File: config.mk
export PLATFORM = ihp-sg13g2
export DESIGN_NAME = dmem_port_arbiter
export DESIGN_NICKNAME = d
export VERILOG_FILES = /design/src/rtl/dmem_port_arbiter.sv
export SDC_FILE = /design/constraint.sdc
export NUM_CORES = 1
export LEC_CHECK = 0
export ABC_AREA = 0
export BUFFER_PORTS_ARGS = -buffer_cell sg13g2_buf_1
export CAP_MARGIN = 10
export CORE_MARGIN = 20
export CORE_UTILIZATION = 32
export CTS_CLUSTER_DIAMETER = 100
export DETAILED_ROUTE_END_ITERATION = 7
export PLACE_DENSITY = 0.65
export RECOVER_POWER = 100
export SYNTH_ARGS = -nofsm -noshare
export SYNTH_HDL_FRONTEND = slang
export SYNTH_SLANG_ARGS = --single-unit
File: constraint.sdc
create_clock -name clk -period 1.6 [get_ports clk]
set_clock_uncertainty 0.15 [all_clocks]
set_input_delay 0.24 -clock clk [delete_from_list [all_inputs] [get_ports clk]]
set_output_delay 0.24 -clock clk [all_outputs]
set_load 0.05 [all_outputs]
File: src/rtl/dmem_port_arbiter.sv
// Two-port arbiter/sequencer for the single-ported 64-bit data memory.
// Port 0 (MEM stage) has fixed priority; port 1 (loader/DMA) is forced a
// grant after STARVE_LIMIT consecutive port-0 grants while it waits.
// Optional: define DMEM_BOUNDS_CHECK_EN to add p0_err/p1_err and suppress
// memory strobes for addresses with nonzero bits above the 10-bit word index.
module dmem_port_arbiter #(
    parameter int unsigned WAIT_STATES  = 1,
    parameter int unsigned STARVE_LIMIT = 4
) (
    input  logic        clk,
    input  logic        rst_n,
    input  logic        p0_req,
    input  logic        p0_we,
    input  logic [63:0] p0_addr,
    input  logic [63:0] p0_wdata,
    output logic        p0_ack,
    output logic [63:0] p0_rdata,
    input  logic        p1_req,
    input  logic        p1_we,
    input  logic [63:0] p1_addr,
    input  logic [63:0] p1_wdata,
    output logic        p1_ack,
    output logic [63:0] p1_rdata,
    output logic        mem_read,
    output logic        mem_write,
    output logic [63:0] mem_addr,
    output logic [63:0] mem_wdata,
    input  logic [63:0] mem_rdata,
`ifdef DMEM_BOUNDS_CHECK_EN
    output logic        p0_err,
    output logic        p1_err,
`endif
    output logic        stall_mem,
    output logic        busy
);

    localparam int unsigned DW    = 64;
    localparam int unsigned CNT_W = 4;
    localparam int unsigned IDX_W = 10;

    typedef enum logic [1:0] {
        IDLE   = 2'd0,
        ACCESS = 2'd1,
        DONE   = 2'd2
    } state_e;

    state_e            state_q, state_d;
    logic [CNT_W-1:0]  wait_q, wait_d;
    logic [CNT_W-1:0]  starve_q, starve_d;
    logic              gnt_q, gnt_d;      // 0 = port 0, 1 = port 1
    logic              we_q, we_d;
    logic              oob_q, oob_d;
    logic [DW-1:0]     addr_q, addr_d;
    logic [DW-1:0]     wdata_q, wdata_d;
    logic [DW-1:0]     p0_rdata_q, p0_rdata_d;
    logic [DW-1:0]     p1_rdata_q, p1_rdata_d;
    logic              p0_ack_q, p0_ack_d;
    logic              p1_ack_q, p1_ack_d;
    logic              mem_read_q, mem_read_d;
    logic              mem_write_q, mem_write_d;
    logic [DW-1:0]     mem_addr_q, mem_addr_d;
    logic [DW-1:0]     mem_wdata_q, mem_wdata_d;
    logic              busy_q, busy_d;
`ifdef DMEM_BOUNDS_CHECK_EN
    logic              p0_err_q, p0_err_d;
    logic              p1_err_q, p1_err_d;
`endif
    logic              gnt_p1;
    logic [DW-1:0]     rd_val;

    // Next-state, arbitration, field latching and registered output values.
    always_comb begin
        state_d     = state_q;
        wait_d      = wait_q;
        starve_d    = starve_q;
        gnt_d       = gnt_q;
        we_d        = we_q;
        oob_d       = oob_q;
        addr_d      = addr_q;
        wdata_d     = wdata_q;
        p0_rdata_d  = p0_rdata_q;
        p1_rdata_d  = p1_rdata_q;
        p0_ack_d    = 1'b0;
        p1_ack_d    = 1'b0;
`ifdef DMEM_BOUNDS_CHECK_EN
        p0_err_d    = 1'b0;
        p1_err_d    = 1'b0;
`endif
        gnt_p1      = 1'b0;
        rd_val      = oob_q ? '0 : mem_rdata;

        case (state_q)
            IDLE: begin
                if (p0_req || p1_req) begin
                    gnt_p1  = p1_req && (!p0_req || (starve_q == CNT_W'(STARVE_LIMIT)));
                    gnt_d   = gnt_p1;
                    we_d    = gnt_p1 ? p1_we    : p0_we;
                    addr_d  = gnt_p1 ? p1_addr  : p0_addr;
                    wdata_d = gnt_p1 ? p1_wdata : p0_wdata;
`ifdef DMEM_BOUNDS_CHECK_EN
                    oob_d   = |addr_d[DW-1:IDX_W];
`else
                    oob_d   = 1'b0;
`endif
                    wait_d  = CNT_W'(WAIT_STATES);
                    state_d = ACCESS;
                    if (gnt_p1) begin
                        starve_d = '0;
                    end else if (p1_req && (starve_q != CNT_W'(STARVE_LIMIT))) begin
                        starve_d = starve_q + CNT_W'(1);
                    end
                end
            end
            ACCESS: begin
                if (wait_q != '0) begin
                    wait_d = wait_q - CNT_W'(1);
                end else begin
                    if (!we_q) begin
                        if (gnt_q) p1_rdata_d = rd_val;
                        else       p0_rdata_d = rd_val;
                    end
                    p0_ack_d = ~gnt_q;
                    p1_ack_d = gnt_q;
`ifdef DMEM_BOUNDS_CHECK_EN
                    p0_err_d = ~gnt_q & oob_q;
                    p1_err_d = gnt_q & oob_q;
`endif
                    state_d  = DONE;
                end
            end
            DONE: begin
                state_d = IDLE;
            end
            default: begin
                state_d = IDLE;
            end
        endcase

        // A port-1 drop-out resets its starvation history.
        if (!p1_req) starve_d = '0;

        mem_read_d  = (state_d == ACCESS) && !we_d && !oob_d;
        mem_write_d = (state_d == ACCESS) &&  we_d && !oob_d;
        mem_addr_d  = (state_d == ACCESS) ? addr_d  : '0;
        mem_wdata_d = (state_d == ACCESS) ? wdata_d : '0;
        busy_d      = (state_d != IDLE);
    end

    // State and output registers; reset abandons any transaction in flight.
    always_ff @(posedge clk or negedge rst_n) begin
        if (!rst_n) begin
            state_q     <= IDLE;
            wait_q      <= '0;
            starve_q    <= '0;
            gnt_q       <= 1'b0;
            we_q        <= 1'b0;
            oob_q       <= 1'b0;
            addr_q      <= '0;
            wdata_q     <= '0;
            p0_rdata_q  <= '0;
            p1_rdata_q  <= '0;
            p0_ack_q    <= 1'b0;
            p1_ack_q    <= 1'b0;
            mem_read_q  <= 1'b0;
            mem_write_q <= 1'b0;
            mem_addr_q  <= '0;
            mem_wdata_q <= '0;
            busy_q      <= 1'b0;
`ifdef DMEM_BOUNDS_CHECK_EN
            p0_err_q    <= 1'b0;
            p1_err_q    <= 1'b0;
`endif
        end else begin
            state_q     <= state_d;
            wait_q      <= wait_d;
            starve_q    <= starve_d;
            gnt_q       <= gnt_d;
            we_q        <= we_d;
            oob_q       <= oob_d;
            addr_q      <= addr_d;
            wdata_q     <= wdata_d;
            p0_rdata_q  <= p0_rdata_d;
            p1_rdata_q  <= p1_rdata_d;
            p0_ack_q    <= p0_ack_d;
            p1_ack_q    <= p1_ack_d;
            mem_read_q  <= mem_read_d;
            mem_write_q <= mem_write_d;
            mem_addr_q  <= mem_addr_d;
            mem_wdata_q <= mem_wdata_d;
            busy_q      <= busy_d;
`ifdef DMEM_BOUNDS_CHECK_EN
            p0_err_q    <= p0_err_d;
            p1_err_q    <= p1_err_d;
`endif
        end
    end

    assign p0_ack    = p0_ack_q;
    assign p1_ack    = p1_ack_q;
    assign p0_rdata  = p0_rdata_q;
    assign p1_rdata  = p1_rdata_q;
    assign mem_read  = mem_read_q;
    assign mem_write = mem_write_q;
    assign mem_addr  = mem_addr_q;
    assign mem_wdata = mem_wdata_q;
    assign busy      = busy_q;
`ifdef DMEM_BOUNDS_CHECK_EN
    assign p0_err    = p0_err_q;
    assign p1_err    = p1_err_q;
`endif

    // Hazard-unit stall: port 0 is waiting on an access that has not acked.
    assign stall_mem = p0_req & ~p0_ack_q;

endmodule

# Yosys cells after proc, flatten, opt, wreduce, memory -nomap -nowiden
# Cells that the tools add are included.
totals:
  ff_bits: 402
  inputBits: 326
  elab_cells: 82
classes:
  addsub: 2
  eq_ne: 9
  mux: 29
  bitwise_logic: 5
  n_reduce_logical: 20
op_table:
  columns: ["cell", "count"]
  rows:
  - ["$mux 64", 9]
  - ["$mux 4", 7]
  - ["$mux 1", 9]
  - ["$pmux 4 s2", 1]
  - ["$reduce_and 4->1", 2]
  - ["$logic_and 1x1->1", 6]
  - ["$reduce_and 3->1", 2]
  - ["$add 4x1->4 const B", 1]
  - ["$eq 2x1->1 const B", 2]
  - ["$eq 4x3->1 const B", 1]
  - ["$mux 2", 2]
  - ["$ne 2x1->1 const B", 2]
  - ["$ne 2x2->1 const B", 2]
  - ["$ne 4x3->1 const B", 1]
  - ["$not 1->1", 4]
  - ["$pmux 2 s2", 1]
  - ["$reduce_bool 2->1", 2]
  - ["$reduce_bool 4->1", 1]
  - ["$sub 4x1->4 const B", 1]
  - ["$logic_not 1->1", 3]
  - ["$ne 3x1->1 const B", 1]
  - ["$logic_not 2->1", 1]
  - ["$logic_or 1x1->1", 2]
  - ["$reduce_and 2->1", 1]
  - ["$and 1x1->1", 1]

# Longest topological paths before layout
logic_depth:
  word_depth: 9
  ltp_mapped: 9

# Least setup slack after synthesis
# No wires, ideal clock.
synth_timing:
  path_type: "input port to flip-flop"
  startpoint: "input p1_req"
  endpoint: "register mem_addr_q[29], in the netlist mem_addr[29]"
  setup_ns: 0.132
  arrival_time_ns: 1.030
  required_ns: 1.318
  slack_ns: 0.288
  path_stages: 9
  cell_sequence: "buf_4 > or2_1 > buf_2 > nand2_1 > buf_8 > buf_8 > buf_4 > nor4_2 > nor4_2"
synth_between:
  elab_chain_len: 5
synth_rtl:
  columns: ["element", "line_no", "rtl"]
  rows:
  - ["start: declaration", "18", "input logic p1_req,"]
  - ["$logic_or 1x1->1 or $logic_and 1x1->1 (tied branches)", "94, 95", null]
  - ["$mux 2 or $mux 64 (tied branches)", "94, 98", null]
  - ["$pmux 2 s2 or $mux 64 (tied branches)", "92, 94", null]
  - ["$eq 2x1->1 or $mux 64 (tied branches)", "144, 92", null]
  - ["$mux 64 (*)", "144", "mem_addr_d = (state_d == ACCESS) ? addr_d : '0;"]
  - ["via mem_addr_d[29]", "61", "logic [DW-1:0] mem_addr_q, mem_addr_d;"]
  - ["end signal: assignment", "188", "mem_addr_q <= mem_addr_d;"]
  - ["end: declaration", "61", null]
# The timed path passes the listed nets; every way through them passes the cells marked *.
# A chain may end at the register's enable or synchronous reset.

# Worst setup path in the final report
layout_timing:
  startpoint: "register state_q[1]"
  endpoint: "register p0_rdata_q[58], in the netlist p0_rdata[58]"
layout_between:
  elab_chain_len: 2
layout_rtl:
  columns: ["element", "line_no", "rtl"]
  rows:
  - ["start: declaration", "47", "state_e state_q, state_d;"]
  - ["start signal: assignment", "174", "state_q <= state_d;"]
  - ["$eq 2x1->1", "92", "case (state_q)"]
  - ["$reduce_and 4->1 (no source line)", null, null]
  - ["end signal: assignment", "182", "p0_rdata_q <= p0_rdata_d;"]
  - ["end: declaration", "55", "logic [DW-1:0] p0_rdata_q, p0_rdata_d;"]
# No other way between the ends.

==> summary.txt <==
Logic synthesis
  – Syn Inst Count: 1593
  – Synth top area cells: dfrbpq_1 59%, mux2_1 7.0%, nor4_1 6.2%
  – Seq cells post-synth: between 400 and 500
  – Yosys cell types: 29
  – Sequential share of the synthesized area: 0.586
  – Mapped Avg Cell Area: approximately 21 µm²
  – Post-Syn Area: 33600 µm²
  – Post-synth top area cell: dfrbpq_1
  – Area share of the largest cell type after synthesis: 0.586
  – Most used DFF post-synth: dfrbpq_1
  – Yosys synthesis warning count: 1
  – Most numerous cell in the Yosys netlist: dfrbpq_1
  – Top post-synthesis cells by count: 402 x dfrbpq_1, 191 x nor4_1, 138 x nor2_1
  – Syn nets: 1919

Setup path
  – Critical Path, Cell by Cell: buf_1, nor2b_2, nand3_1, buf_1, nor3_2, buf_4, buf_8, buf_1, mux2_1
  – Critical path data arrival time: around 1.5 ns
  – CP required: about 1.6 ns
  – Worst path max stage delay: 0.19 ns
  – CP bufs+invs: 5
  – Critical Path Most Common Cell: buf_1
  – Cell family with most CP delay: buffers and inverters
  – Worst setup SP type: flop
  – Critical Path Sink Type: flop
  – Worst Path Class, Setup: flop to flop
  – Critical-path maximum fanout: 8
  – Slowest-stage cell, CP: dfrbpq_1

Placement
  – Pre-CTS setup slack: -0.0857 ns
  – Placed cell areas: around 41000 µm²
  – GP Congestion: around 0.66
  – Dpl hpwl: 81.0 mm
  – Port bufs: roughly 600

STA
  – Final setup viols: 0
  – Max Clock Freq: between 0.6 and 0.7 GHz
  – Max-fanout violation count: 0
  – RSZ-0062 raised after global routing: true
  – Fin crit share: 0.940
  – TNS Setup: 0 ns
  – Final slew viol count: 0
  – Worst-margin pin slew: 0.313 ns
  – Final WS setup: approximately 0.097 ns
  – Hold WS: 0.0659 ns
  – Minimum clock period: 1.50 ns
  – Endpoints failing hold: 0
  – Rel. slew slack: 0.875

Die
  – Core Region: about 100000 µm²
  – Die area: roughly 130000 µm²
  – Die X: 364 µm
  – Cell row count: 85
  – Tap Count: 0
  – Initial Utilization: 0.323
  – IO Pins: 588
  – Die Ht: around 360 µm

Power and ir drop
  – Pleak: 4.07 µW
  – Combinational Power Share: 0.356
  – Sequential Power Share: 0.452
  – Sw frac: 0.325
  – Share of power burned in the clock network: 0.192
  – Pint: roughly 32000 µW
  – Final Power: 47800 µW
  – PD cells: 1080 nW/µm²
  – Net switching power: around 16000 µW
  – Peak VDD IR: between 10 and 15 mV

Clocking
  – Reg clk slew, reported paths: 0.03 ns
  – Num CTS Buffers: just over 60
  – Root Buffer: buf_16
  – Clock latency at the later pin of the worst-skew pair: roughly 0.29 ns
  – CTS Buffer Depth: 3
  – CTS tree: done
  – TritonCTS Sinks: 402
  – CTS H-Tree Depth: 3

Layout
  – Fin nets: about 2900
  – Register area: about 20000 µm²
  – Fill cell count: about 6000
  – Layout area overhead: 31.3%
  – Design area: 44100 µm²
  – Multi-input combinational cell area: 12100 µm²
  – Share of cells above drive strength 1: 0.142

GRT
  – Grt total ovfl: 0
  – Total GRT Usage: 0.0938
  – Largest net degree at the start of global routing: 9
  – First-pass GRT wire length: 140 mm
  – Initial antenna violation count: 2
  – Vias in the first global route: between 15000 and 20000

Min path
  – Hold Crit Class: primary input to flop

Routing
  – Drt pass-1 iters: 5
  – Top sig layer: Metal5
  – DRC marker count from the first detailed-route iteration: 809
  – DR WL/cell: just under 40 µm
  – Metal2 wire length: 47.3 mm
  – Vias: around 16000
  – Vias per cell: around 6.3
  – DRC Markers: 0
  – Post-route ant nets: 0
  – WL Metal3: around 50 mm
  – Metal4 Wirelength: between 1.5 and 2 mm
  – Total wire length: around 98 mm

Run status
  – Outcome: completed

Run
  – Max-Cap Viols: 0
-- worst min-delay path, stage by stage --
cell	delay (ns)
buf_1	0.06
nor4_2	0.05
nor3_1	0.09
-- power by group through the flow --
stage / Sequential (µW) / Combinational [µW] / Clock [µW]
after floorplan: 26100 / 6070 / 0
after CTS: 21600 / 17000 / 9240
after detailed placement: 21700 / 17000 / 0
final: 21600 / 17000 / 9170
after global placement: 21600 / 16700 / 0
after global routing: 21900 / 18300 / 9610
-- sequential cells by signal, summed over array words and instances (netlist names) --
register	count
addr_q	64
wait_q	4
mem_read	1
mem_write	1
oob_q	1
p1_ack	1
p1_rdata	64
wdata_q	64
state_q	2
mem_addr	64
p0_ack	1
starve_q	4
busy	1
mem_wdata	64
we_q	1
gnt_q	1
p0_rdata	64
-- kinds of logic (layout without fill, tap and decap cells) --
group	after synthesis	after routing	synth area share
AO/OA/AOI/OAI	148	148	0.0407
buffers and inverters	168	1118	0.0603
flip-flops	402	402	0.586
multiplexers	129	129	0.0697
other	0	1	0
AND/OR/NAND/NOR	746	746	0.243
-- cell type report --
cell class              instances  share of cell area
inverters                       9             0.00115
flip-flops and latches        402               0.446
repair buffers               1039               0.209
diodes                          1            0.000123
clock inverters                 3            0.000658
clock buffers                  67              0.0689
multi-input cells            1023               0.274
-- routing by layer --
layer   track usage  up-vias
Metal5            0        -
Metal2        0.211     7552
Metal4      0.00125        8
Metal1            -     8076
Metal3        0.167      319
-- through the flow --
step                utilization  instances
floorplan                     -       1593
global placement          0.393       2465
detailed placement        0.393       2468
CTS                       0.423       2539
global route              0.424       2543
finish                    0.424       2544
-- cells in the final DEF (no fill, tap or decap), types with 3 or more instances in the layout --
cell type	count
buf_16	69
nand3_1	3
inv_1	8
buf_1	836
nor2b_1	65
nor2_1	138
and3_1	4
dfrbpq_1	402
nand3b_1	129
buf_2	86
o21ai_1	6
nor4_2	83
a21oi_1	133
nor4_1	173
mux2_1	129
a22oi_1	4
buf_8	65
nand2b_1	3
or2_1	3
nor3_1	131
buf_4	49
nand2_1	7
-- path summary, 6_finish.rpt --
kind / from / to / slack, ns / depth (start not counted)
min in group asynchronous: rst_n / p0_rdata[16] / 0.24 / 3
setup reg to reg: state_q[1] / p0_rdata[58] / 0.1 / 9
setup / recovery: state_q[1] / p0_rdata[58] / 0.1 / 9
hold reg to reg: wait_q[3] / wait_q[3] / 0.15 / 1
hold / removal: p1_addr[47] / addr_q[47] / 0.07 / 3
max in group asynchronous: rst_n / mem_addr[54] / 0.28 / 6
-- repair_timing --
action,4_1_cts,5_1_grt
hold buffers,1,0
cloned,0,0
resized for setup,1,29
setup buffers,0,4
setup endpoints to repair,4,141
endpoints found under the hold margin,1,0
Note: power is estimated with default switching activity, not from simulation.
